==> config.mk <==
export PLATFORM = ihp-sg13g2
export DESIGN_NAME = mc10_exp_bus
export DESIGN_NICKNAME = d
export VERILOG_FILES = /design/src/rtl/mc10_exp_bus.sv
export SDC_FILE = /design/constraint.sdc
export NUM_CORES = 1
export LEC_CHECK = 0
export ABC_AREA = 1
export BUFFER_PORTS_ARGS = -buffer_cell sg13g2_buf_2
export CAP_MARGIN = 10
export CORE_ASPECT_RATIO = 0.9
export CORE_UTILIZATION = 40
export CTS_CLUSTER_DIAMETER = 150
export DETAILED_ROUTE_END_ITERATION = 6
export PLACE_DENSITY = 0.69
export SLEW_MARGIN = 5
export SYNTH_ARGS = -nofsm -noshare
export SYNTH_HDL_FRONTEND = slang
export SYNTH_SLANG_ARGS = --single-unit
==> constraint.sdc <==
create_clock -name clk_sys -period 1.75 [get_ports clk_sys]
set_input_delay 0.35 -clock clk_sys [delete_from_list [all_inputs] [get_ports clk_sys]]
set_output_delay 0.35 -clock clk_sys [all_outputs]
set_load 0.01 [all_outputs]
==> src/rtl/mc10_exp_bus.sv <==
// MC-10 multi-slot expansion-bus controller: decoded slot windows, sequenced
// select/strobe/acknowledge access with wait states, timeout and latched NMI.
module mc10_exp_bus #(
    parameter int NUM_SLOTS = 4,
    parameter int DATA_W    = 8,
    parameter int ADDR_W    = 16,
    parameter int WIN_BITS  = 10,
    parameter logic [ADDR_W-WIN_BITS-1:0] BASE_PAGE = 'h20,
    parameter int TIMEOUT   = 15
) (
    input  logic                        clk_sys,
    input  logic                        reset,
    input  logic                        cpu_req,
    input  logic [ADDR_W-1:0]           cpu_addr,
    input  logic                        cpu_rw,
    input  logic [DATA_W-1:0]           cpu_dout,
    output logic [DATA_W-1:0]           cpu_din,
    output logic                        cpu_ready,
    output logic                        busy,
    output logic [NUM_SLOTS-1:0]        exp_sel,
    output logic [ADDR_W-1:0]           exp_addr,
    output logic [DATA_W-1:0]           exp_dout,
    output logic                        exp_rw,
    output logic                        exp_strobe,
    input  logic [NUM_SLOTS*DATA_W-1:0] exp_din,
    input  logic [NUM_SLOTS-1:0]        exp_ack,
    input  logic [NUM_SLOTS-1:0]        exp_nmi,
    input  logic [NUM_SLOTS-1:0]        nmi_clr,
    output logic                        nmi,
    output logic [NUM_SLOTS-1:0]        nmi_pend,
    output logic                        bus_err,
    input  logic                        err_clr
);

    localparam int PW = ADDR_W - WIN_BITS;
    localparam int SW = (NUM_SLOTS > 1) ? $clog2(NUM_SLOTS) : 1;

    typedef enum logic [1:0] {IDLE, SETUP, STROBE, DONE} state_t;

    state_t                state_q, state_d;
    logic [ADDR_W-1:0]     addr_q, addr_d;
    logic                  rw_q, rw_d;
    logic [DATA_W-1:0]     dout_q, dout_d;
    logic [SW-1:0]         slot_q, slot_d;
    logic [7:0]            cnt_q, cnt_d;
    logic [DATA_W-1:0]     data_q, data_d;
    logic                  bus_err_q, bus_err_d;
    logic [NUM_SLOTS-1:0]  nmi_pend_q, nmi_pend_d;
    logic [NUM_SLOTS-1:0]  nmi_prev_q, nmi_prev_d;
    logic                  nmi_q, nmi_d;

    logic [PW-1:0]         page_off;
    logic                  hit;
    logic                  ack_sel;
    logic [DATA_W-1:0]     din_sel;
    logic                  timeout_hit;

    // Unsigned subtraction makes pages below BASE_PAGE wrap to large values and miss.
    always_comb begin
        page_off = cpu_addr[ADDR_W-1:WIN_BITS] - BASE_PAGE;
        hit      = (page_off < PW'(NUM_SLOTS));
        ack_sel  = exp_ack[int'(slot_q)];
        din_sel  = exp_din[int'(slot_q)*DATA_W +: DATA_W];
    end

    // NOTE: every signal written here gets a default first, so no path leaves one unassigned and no latch is inferred.
    always_comb begin
        state_d     = state_q;
        addr_d      = addr_q;
        rw_d        = rw_q;
        dout_d      = dout_q;
        slot_d      = slot_q;
        cnt_d       = cnt_q;
        data_d      = data_q;
        timeout_hit = 1'b0;

        case (state_q)
            IDLE: begin
                if (cpu_req) begin
                    if (hit) begin
                        addr_d  = cpu_addr;
                        rw_d    = cpu_rw;
                        dout_d  = cpu_dout;
                        slot_d  = page_off[SW-1:0];
                        state_d = SETUP;
                    end else begin
                        data_d  = '0;
                        state_d = DONE;
                    end
                end
            end
            SETUP: begin
                cnt_d   = '0;
                state_d = STROBE;
            end
            STROBE: begin
                if (ack_sel) begin
                    data_d  = rw_q ? din_sel : '0;
                    state_d = DONE;
                end else if (cnt_q == 8'(TIMEOUT - 1)) begin
                    timeout_hit = 1'b1;
                    data_d      = '0;
                    state_d     = DONE;
                end else begin
                    cnt_d = cnt_q + 8'd1;
                end
            end
            DONE:    state_d = IDLE;
            default: state_d = IDLE;
        endcase

        // A timeout in the same cycle as err_clr wins.
        bus_err_d  = timeout_hit ? 1'b1 : (err_clr ? 1'b0 : bus_err_q);
        nmi_prev_d = exp_nmi;
        nmi_pend_d = (nmi_pend_q & ~nmi_clr) | (exp_nmi & ~nmi_prev_q);
        nmi_d      = |nmi_pend_d;
    end

    // NOTE: state registers use non-blocking assignments so all flops update together on the edge.
    always_ff @(posedge clk_sys or posedge reset) begin
        if (reset) begin
            state_q    <= IDLE;
            addr_q     <= '0;
            rw_q       <= 1'b1;
            dout_q     <= '0;
            slot_q     <= '0;
            cnt_q      <= '0;
            data_q     <= '0;
            bus_err_q  <= 1'b0;
            nmi_pend_q <= '0;
            nmi_prev_q <= '0;
            nmi_q      <= 1'b0;
        end else begin
            state_q    <= state_d;
            addr_q     <= addr_d;
            rw_q       <= rw_d;
            dout_q     <= dout_d;
            slot_q     <= slot_d;
            cnt_q      <= cnt_d;
            data_q     <= data_d;
            bus_err_q  <= bus_err_d;
            nmi_pend_q <= nmi_pend_d;
            nmi_prev_q <= nmi_prev_d;
            nmi_q      <= nmi_d;
        end
    end

    // Outputs decode straight from flops, so an asynchronous reset clears them at once.
    always_comb begin
        busy       = (state_q != IDLE);
        cpu_ready  = (state_q == DONE);
        cpu_din    = (state_q == DONE) ? data_q : '0;
        exp_sel    = ((state_q == SETUP) || (state_q == STROBE)) ?
                     (NUM_SLOTS'(1) << slot_q) : '0;
        exp_strobe = (state_q == STROBE);
        exp_rw     = ((state_q == SETUP) || (state_q == STROBE)) ? rw_q : 1'b1;
        exp_addr   = addr_q;
        exp_dout   = dout_q;
        nmi        = nmi_q;
        nmi_pend   = nmi_pend_q;
        bus_err    = bus_err_q;
    end

endmodule

# After elaboration in Yosys (flattened, before gate mapping)
# Cells that the tools add are included.
# Widths: inputs -> output; s select.
# op_classes
add_sub_neg,2
order_cmp,2
eq_ne,9
shift,2
n_mux,24
bitwise,5
n_reduce_logical,11
# op_table
operator,n
$mux 8,8
$pmux 8 s2,2
$shiftx 32x6->8,1
$add 8x1->8 const B,1
$and 4x4->4,2
$eq 8x4->1 const B,1
$mux 2,4
$ne 2x2->1 const B,4
$not 4->4,2
$pmux 2 s4,1
$reduce_bool 2->1,4
$mux 1,7
$lt 6x3->1 const B,1
$reduce_and 3->1,2
$sub 6x6->6 const B,1
$eq 2x2->1 const B,2
$mux 4,1
$or 4x4->4,1
$reduce_and 4->1,1
$reduce_or 4->1,1
$shl 1x2->4 const A,1
$lt 2x3->1 const B,1
$ne 3x1->1 const B,1
$bmux 1 s2,1
4 further kinds,4
# word_totals
ff_bits,55
output_inout_bits,46
elab_cells,66

# Depth between registers and ports, before layout
# Gate-level depths: netlist of run 1.
# depth
word_depth,5
ltp_mapped,9

# Worst setup path before layout of run 1
# No wires, ideal clock.
# synth_timing
path_type,input to register
start,input cpu_addr[12]
end,"register addr_q[0], in the netlist exp_addr[0]"
setup_time_ps,122
arrival_time_ps,1013
required_ps,1628
setup_slack_ps,615
path_stages,6
path_buffers,2
path_cell_list,nor4_2 nand2_1 nor2b_1 buf_8 buf_8 mux2_1
# synth_between
elab_chain_cells,3
# synth_lines
element,line,text
from (decl),14,"input logic [ADDR_W-1:0] cpu_addr,"
$sub 6x6->6,60,page_off = cpu_addr[ADDR_W-1:WIN_BITS] - BASE_PAGE;
$lt 6x3->1,61,hit = (page_off < PW'(NUM_SLOTS));
$reduce_and 3->1 (no line),--,
to (signal assigned),135,addr_q <= addr_d;
to (decl),41,"logic [ADDR_W-1:0] addr_q, addr_d;"
# No other way between the ends.
# A chain may end at the register's enable or synchronous reset.

# Worst setup path after layout of run 1
# layout_timing
start,register state_q[0]
end,output exp_sel[3]
# layout_between
elab_chain_cells,3
# layout_lines
element,line,text
from (decl),40,"state_t state_q, state_d;"
from (signal assigned),134,state_q <= state_d;
$eq 2x1->1 or $eq 2x2->1 (tied branches),153,exp_sel = ((state_q == SETUP) || (state_q == STROBE)) ?
$logic_or 1x1->1 *,153,
$mux 4 *,153,
to (decl),20,"output logic [NUM_SLOTS-1:0] exp_sel,"
# Mark *: on every way between the ends. The rest lies on a longest branch, timed or not.

==> impl_metrics.ini, run 1 <==
[finish]
fillCellCount = 617
drive_gt1_frac = 0.3455
antenna_cells = 0
final_cell_mix = 120 x buf_2, 60 x nand2_1, 53 x dfrbpq_1
final_common_cell = buf_2
final_nets = 483
syn2layout_area_growth_pct = 27.67
fin_area_sq_um = 5844

[timing]
fin_worst_skew_ps = 6.686
min_period_ps = 1313
final-max-slew-violation-count = 0
setup_viol = 0
worst_slack_ps = 437.3
hold_viol = 0
worst_slew_pin_slew_ps = 350.5
rsz0062_at_grt = false
slew_headroom = 0.8602
fmax_ghz = 0.7618
drv_fanout = 0
finalCritPeriodShare = 0.7501
holdWs_ps = 214.8
tns_ps = 0

[clock_tree]
cts_root_buffer = buf_4
insertion_delay_ps = 230
clkSlewWorstSetupHoldPaths_ps = 50
cts_tree = done
clock-sinks = 53
cts_setup_buffers = 0
ctsResizeCount = 0
hold_buffers = 0
htree_levels = 3
cts_buffer_depth = 2
cts_buffers = 9

[grt]
overflow = 0
grt_pass1_wl_mm = 15.20
grtUsageTotal = 0.06782
grt_max_degree = 9
antenna_found_initial = 0
grt_pass1_vias = 2382

[floorplan]
coreArea_sq_um = 11040
ios = 119
die_h_um = 136.5
die_area_sq_um = 20170
initial_core_util = 0.4147
fp.dieW_um = 147.8
rows = 26
tap_cells = 0

[routing]
drc = 0
first_iter_violations = 109
ant_nets = 0
drt_pass1_iterations = 4
routedWlPerCell_um = 24.24
vias = 2205
wirelength_mm = 9.964
via_per_inst = 5.365

[synthesis]
syn_inst = 266
yosysTopAreaCell = dfrbpq_1
synth_area_leaders = dfrbpq_1 57%, nand2_1 9.5%, mux2_1 7.1%
synth_fp_nets = 339
yosys_warnings = 1
synth_top_area_frac = 0.5673
synth_area_sq_um = 4578
synth_cell_types = 24
ys_ff_latch = 53
syn_area_per_cell_sq_um = 17.21
synth_seq_area_share = 0.5673

[hold_path]
hold_depth = 1
min_from = exp_nmi[0]
holdPathEnd = nmi_prev_q[0]
min_path_type = in2reg

[worst_setup_path]
critical_path_class = reg2out
startpoint = state_q[0]
end_kind = output port
r2r-end = cnt_q[3]
r2r_setup_slack_ps = 480
crit_path_start_kind = flop
worstPathArrival_ps = 960
timing.rr.start = exp_addr[11]
cp.required_ps = 1400
crit_fanout = 5
worstRegToRegCells = 9

[power_and_ir_drop]
power_density_nw_per_um2 = 610.4
vdd_drop_max_uv = 17850
power.total_uw = 3567
p_leak_uw = 0.3590

[placement]
routabilityCongestion = 0.5874
place_area_sq_um = 5697
port_buffers = 118
dpl_worst_slack_ps = 253.9
hpwl_mm = 8.271

[run_status]
status = finished, final reports clean

[flow_run]
cap_violations = 0
power by group:
group / switching [uW] / internal, uW / total, uW
registers: 120 / 2010 / 2130
logic: 556 / 433 / 989
clock network: 252 / 195 / 447
total: 928 / 2640 / 3570
critical path, cell delays in order, from the launching register on:
cell and delay [ps]:
dfrbpq_1 240, inv_1 70, nor2_1 120, nor2_1 110, nor2_1 90, buf_2 100
per-layer routing:
metal / global-route usage / wire length [um]
Metal2: 0.1605 / 5037
Metal4: 0.001657 / 161
Metal3: 0.1150 / 4732
Metal5: 0 / 33
registers in the layout (all words and copies together), names as in the netlist:
register	cells
cnt_q	8
data_q	8
exp_addr	16
rw_q	1
exp_dout	8
bus_err	1
nmi_prev_q	4
state_q	2
nmi_pend	4
nmi	1
cells by family after synthesis:
logic type | after synthesis | share of synthesized area
compound gates | 32 | 0.07121
simple gates | 123 | 0.2260
mux | 18 | 0.07135
buf+inv | 40 | 0.06422
flops | 53 | 0.5673
how the worst max path moves through the flow:
stage | to | slack, ps | depth (start not counted)
5_1_grt | exp_sel[3] | 290 | 5
3_3_place_gp | exp_dout[7] | 340 | 6
3_5_place_dp | exp_addr[2] | 250 | 6
4_1_cts | exp_sel[3] | 420 | 5
2_1_floorplan | bus_err | 260 | 1
6_report | exp_sel[3] | 440 | 5
synth_stat cells:
cell,count
nor3_2,1
nor2b_1,15
nand4_1,2
and2_1,1
and3_1,1
nand2_1,60
a21oi_1,9
buf_8,3
a21oi_2,1
o21ai_1,5
nand2_2,3
a22oi_1,17
nor2_2,5
dfrbpq_1,53
nand2b_1,1
nand3_1,22
nor3_1,2
or2_1,1
nor4_2,1
nor2_1,8
buf_4,2
inv_2,2
mux2_1,18
inv_1,33
per-stage QoR:
stage / cells / utilization
final: 411 / 0.5294
after global routing: 411 / 0.5294
after CTS: 411 / 0.5294
after detailed placement: 399 / 0.5161
after global placement: 399 / 0.5161
after floorplan: 266 / -
layout make-up:
class	count	area [sq um]	share of cell area
clock inverter	3	16.33	0.002794
multi-input combinational	173	1687	0.2887
clock buffer	9	130.6	0.02235
sequential	53	2596	0.4443
inverter	35	194.1	0.03322
timing repair buffer	138	1219	0.2086
Power figures use the tool's default switching activity.
==> run 2, diff against run 1 <==
Settings changed: PLACE_DENSITY 0.69 to 0.71.
Clock period 1.75 ns to 1.2 ns, I/O delays scaled along.
==> impl_metrics.ini, run 2 (synthesis gave the netlist of run 1 again) <==
[placement]
hpwl_mm = 8.317
port_buffers = 118
routabilityCongestion = 0.5873
dpl_worst_slack_ps = 33.24

[floorplan]
fp.dieW_um = 147.8
rows = 26
initial_core_util = 0.4147
ios = 119
coreArea_sq_um = 11040
die_h_um = 136.5
tap_cells = 0
die_area_sq_um = 20170

[routing]
vias = 2276
dr_wl_metal4_um = 181
ant_nets = 0
wl_metal2_mm = 5.153
drt_pass1_iterations = 4
metal3WireLength_mm = 4.810
first_iter_violations = 137
via_per_inst = 5.330
drc = 0
routedWlPerCell_um = 23.76
wirelength_mm = 10.15

[worst_setup_path]
crit_path_start_kind = flop
r2r-end = cnt_q[1]
r2r_setup_slack_ps = 100
cp.required_ps = 1320
crit_path_end = cnt_q[1]
critical_path_class = reg2reg
worstPathArrival_ps = 1210
max_stage_delay_ps = 210
slowest_stage = dfrbpq_2
end_kind = flop
startpoint = state_q[1]
worstRegToRegCells = 8
path_cells = inv_1 -> nor2_2 -> buf_2 -> nand3_1 -> buf_2 -> nand2_2 -> nand3_1 -> nand2_1
timing.rr.start = state_q[1]
crit_fanout = 8

[timing]
tns_ps = 0
finalCritPeriodShare = 0.9127
hold_viol = 0
setup_viol = 0
final-max-slew-violation-count = 0
worst_slew_pin_slew_ps = 255.4
min_period_ps = 1095
fin_worst_skew_ps = 5.627
drv_fanout = 0
worst_slack_ps = 104.8
slew_headroom = 0.8981
fmax_ghz = 0.9131

[grt]
overflow = 0
busiest_layer = Metal2
metal2_usage = 0.1605
antenna_found_initial = 0
grtUsageTotal = 0.06787
grt_use_metal4 = 0
grt_max_degree = 9
grt_pass1_vias = 2448
grt_use_metal3 = 0.1164
grt_pass1_wl_mm = 15.22

[run_status]
status = finished, final reports clean

[finish]
fillCellCount = 619
syn2layout_area_growth_pct = 32.30
final_common_cell = buf_2
ff_latch_area_sq_um = 2604
drive_gt1_frac = 0.3770
largest_register_ffs = 16
final_nets = 499
final_cell_mix = 125 x buf_2, 58 x nand2_1, 49 x dfrbpq_1
multi_input_area_sq_um = 1709
antenna_cells = 0

[flow_run]
cap_violations = 0

[power_and_ir_drop]
p_leak_uw = 0.3458
seqPwrFrac = 0.582
swShare = 0.2607
vdd_drop_max_uv = 14410
p_sw_uw = 1396
p_clk_frac = 0.123
combPwrFrac = 0.295
power_density_nw_per_um2 = 884.3
intPower_uw = 3959

[clock_tree]
hold_buffers = 0
cts_buffer_depth = 2
htree_levels = 3
clkSlewWorstSetupHoldPaths_ps = 50
cts_buffers = 9
clock-sinks = 53
cts_tree = done
insertion_delay_ps = 230
cts_root_buffer = buf_4

[hold_path]
min_path_type = in2reg
-- run 2: layout make-up --
type | count | area share
Clock buffer | 9 | 0.02157
Sequential cell | 53 | 0.4299
Timing Repair Buffer | 154 | 0.2313
Clock inverter | 3 | 0.002696
Multi-Input combinational cell | 173 | 0.2822
Inverter | 35 | 0.03235
-- run 2: worst max-delay path, delay by kind of cell (launching register included) --
family | cells | cell delay (ps)
simple gates | 5 | 470
flops | 1 | 210
buf+inv | 3 | 310
-- run 2: how the worst min path moves through the flow --
stage | endpoint | cells after the start | from | slack, ps
after CTS | nmi_prev_q[3] | 1 | exp_nmi[3] | 90
final | nmi_prev_q[3] | 1 | exp_nmi[3] | 100
after global placement | data_q[1] | 2 | data_q[1] | 270
after floorplan | data_q[0] | 2 | data_q[0] | 260
after detailed placement | exp_addr[13] | 1 | exp_addr[13] | 270
after global routing | nmi_prev_q[3] | 1 | exp_nmi[3] | 70
-- run 2: per-layer routing --
layer	vias up	part of all wire
Metal5	-	0
Metal4	0	0.018
Metal3	26	0.47
Metal2	1011	0.51
Metal1	1239	-
-- run 2: power groups by stage --
stage               registers (uW)  logic (uW)  clock network [uW]
floorplan                     3150         839                   0
global placement              3140        1460                   0
detailed placement            3140        1480                   0
CTS                           3100        1480                 685
global route                  3150        1760                 758
finish                        3120        1580                 657
-- run 2: per-stage QoR --
step / instances / cell area (sq um) / hold WS (ps) / total power, uW / util
finish: 427 / 6056 / 98.89 / 5355 / 0.5487
global route: 427 / 6056 / 68.95 / 5672 / 0.5487
CTS: 418 / 5951 / 86.94 / 5274 / 0.5391
detailed placement: 406 / 5804 / 270.3 / 4619 / 0.5258
global placement: 406 / 5804 / 272.3 / 4592 / 0.5258
floorplan: 266 / 4580 / 263.0 / 3987 / -
-- run 2: timing repair --
action | CTS | global route
endpoints found under the setup margin | 0 | 28
gates resized for setup | 0 | 10
setup buffers | 0 | 9
==> run 3, diff against run 2 <==
Settings changed: REMOVE_ABC_BUFFERS from default to 1.
Clock period 1.2 ns to 0.9 ns, I/O delays scaled along.
==> impl_metrics.ini, run 3 (synthesis gave the netlist of run 1 again) <==
[clock_tree]
htree_levels = 3
cts_root_buffer = buf_4
cts_tree = done
clkSlewWorstSetupHoldPaths_ps = 50
clock-sinks = 53
insertion_delay_ps = 230
cts_buffers = 9
hold_buffers = 0
cts_buffer_depth = 2

[worst_setup_path]
crit_family = buffers and inverters
path_cells = buf_2 -> inv_2 -> nor2_2 -> buf_1 -> o21ai_1 -> buf_2
cp.required_ps = 720
crit_fanout = 4
worstPathArrival_ps = 910
crit_path_start_kind = flop
max_stage_delay_ps = 210
r2r_setup_slack_ps = -160
end_kind = output port
cp_common_cell = buf_2
r2r-end = cnt_q[7]
critical_path_class = reg2out
timing.rr.start = exp_addr[11]
worstRegToRegCells = 9
worst-path-buf-inv = 4
slowest_stage = dfrbpq_2

[timing]
worst_slew_pin_slew_ps = 210.8
min_period_ps = 1092
slew_headroom = 0.9159
rsz0062_at_grt = true
fmax_ghz = 0.9153
hold_viol = 0
finalCritPeriodShare = 1.214
drv_fanout = 0
fin_worst_skew_ps = 6.138
worst_slack_ps = -192.5
final-max-slew-violation-count = 0
setup_viol = 57

[power_and_ir_drop]
p_leak_uw = 0.3209
vdd_drop_max_uv = 14260
power_density_nw_per_um2 = 1162

[flow_run]
cap_violations = 0

[finish]
post-route-util = 0.6001
final_common_cell = buf_2
antenna_cells = 0
syn2layout_area_growth_pct = 44.71
final_cell_mix = 135 x buf_2, 56 x buf_1, 49 x dfrbpq_1
drive_gt1_frac = 0.4160
largest_register_ffs = 16
fillCellCount = 583
final_nets = 548

[grt]
antenna_found_initial = 0
grt_max_degree = 9
grt_pass1_wl_mm = 16.42
grt_pass1_vias = 2575
overflow = 0
grtUsageTotal = 0.07313

[routing]
wirelength_mm = 10.92
first_iter_violations = 111
drt_pass1_iterations = 4
routedWlPerCell_um = 22.94
drc = 0
dr_wl_metal4_um = 223
metal3WireLength_mm = 4.532
wl_metal2_mm = 6.162
via_per_inst = 5.189
ant_nets = 0
vias = 2470

[hold_path]
min_path_type = in2reg
holdPathEnd = nmi_prev_q[2]
hold_depth = 1
min_from = exp_nmi[2]

[floorplan]
die_h_um = 136.5
ios = 119
tap_cells = 0
die_area_sq_um = 20170
fp.dieW_um = 147.8
rows = 26
coreArea_sq_um = 11040
initial_core_util = 0.4147

[placement]
hpwl_mm = 8.648
port_buffers = 118
dpl_worst_slack_ps = -193.9
routabilityCongestion = 0.5855

[run_status]
violations = setup timing
status = finished with violations
## run 3: cell types whose count changed in the layout (fill, tap and decap cells not counted), sizes merged
cell  before  now
buf      163  212
## run 3: cell type report
| class | count | area [sq um] | share of cell area |
|---|---|---|---|
| inverter | 35 | 197.8 | 0.02985 |
| clock inverter | 3 | 16.33 | 0.002465 |
| clock buffer | 9 | 130.6 | 0.01972 |
| multi-input combinational | 173 | 1771 | 0.2673 |
| timing repair buffer | 203 | 1905 | 0.2876 |
| sequential | 53 | 2604 | 0.3930 |
## run 3: through the flow
step / instance area, sq um / power [uW] / setup TNS, ps / cells / hold slack, ps
after CTS: 6523 / 7617 / -5675 / 468 / 25.34
final: 6624 / 7696 / -5921 / 476 / 42.49
after floorplan: 4478 / 5256 / -43720 / 261 / 212.2
after global routing: 6624 / 8137 / -10450 / 476 / 9.508
after detailed placement: 6216 / 6538 / -6440 / 444 / 265.9
after global placement: 6216 / 6470 / -4961 / 444 / 265.4
## run 3: worst max-delay path by stage
stage	to	slack, ps	cells past startpoint	start
after detailed placement	exp_addr[1]	-190	7	cpu_addr[12]
after CTS	exp_sel[0]	-190	6	state_q[0]
after floorplan	exp_addr[0]	-680	4	cpu_addr[12]
after global placement	exp_dout[4]	-180	7	cpu_addr[12]
final	exp_rw	-190	6	state_q[0]
after global routing	exp_sel[0]	-270	6	state_q[0]
## run 3: what timing repair did
action,CTS,global route
gates resized for setup,27,14
pin swaps,14,12
setup buffers,12,10
endpoints found under the setup margin,57,61
## run 3: power breakdown
group          internal [uW]  total, uW  switching (uW)
Combinational           1330       2690            1360
Clock                    379        867             488
Sequential              3920       4140             213
## run 3: metal layers
metal	global-route usage	vias to the layer above	part of all wire
Metal5	0	-	0
Metal4	0	0	0.020
Metal3	0.1148	49	0.42
Metal2	0.1873	1082	0.56
Metal1	-	1339	-
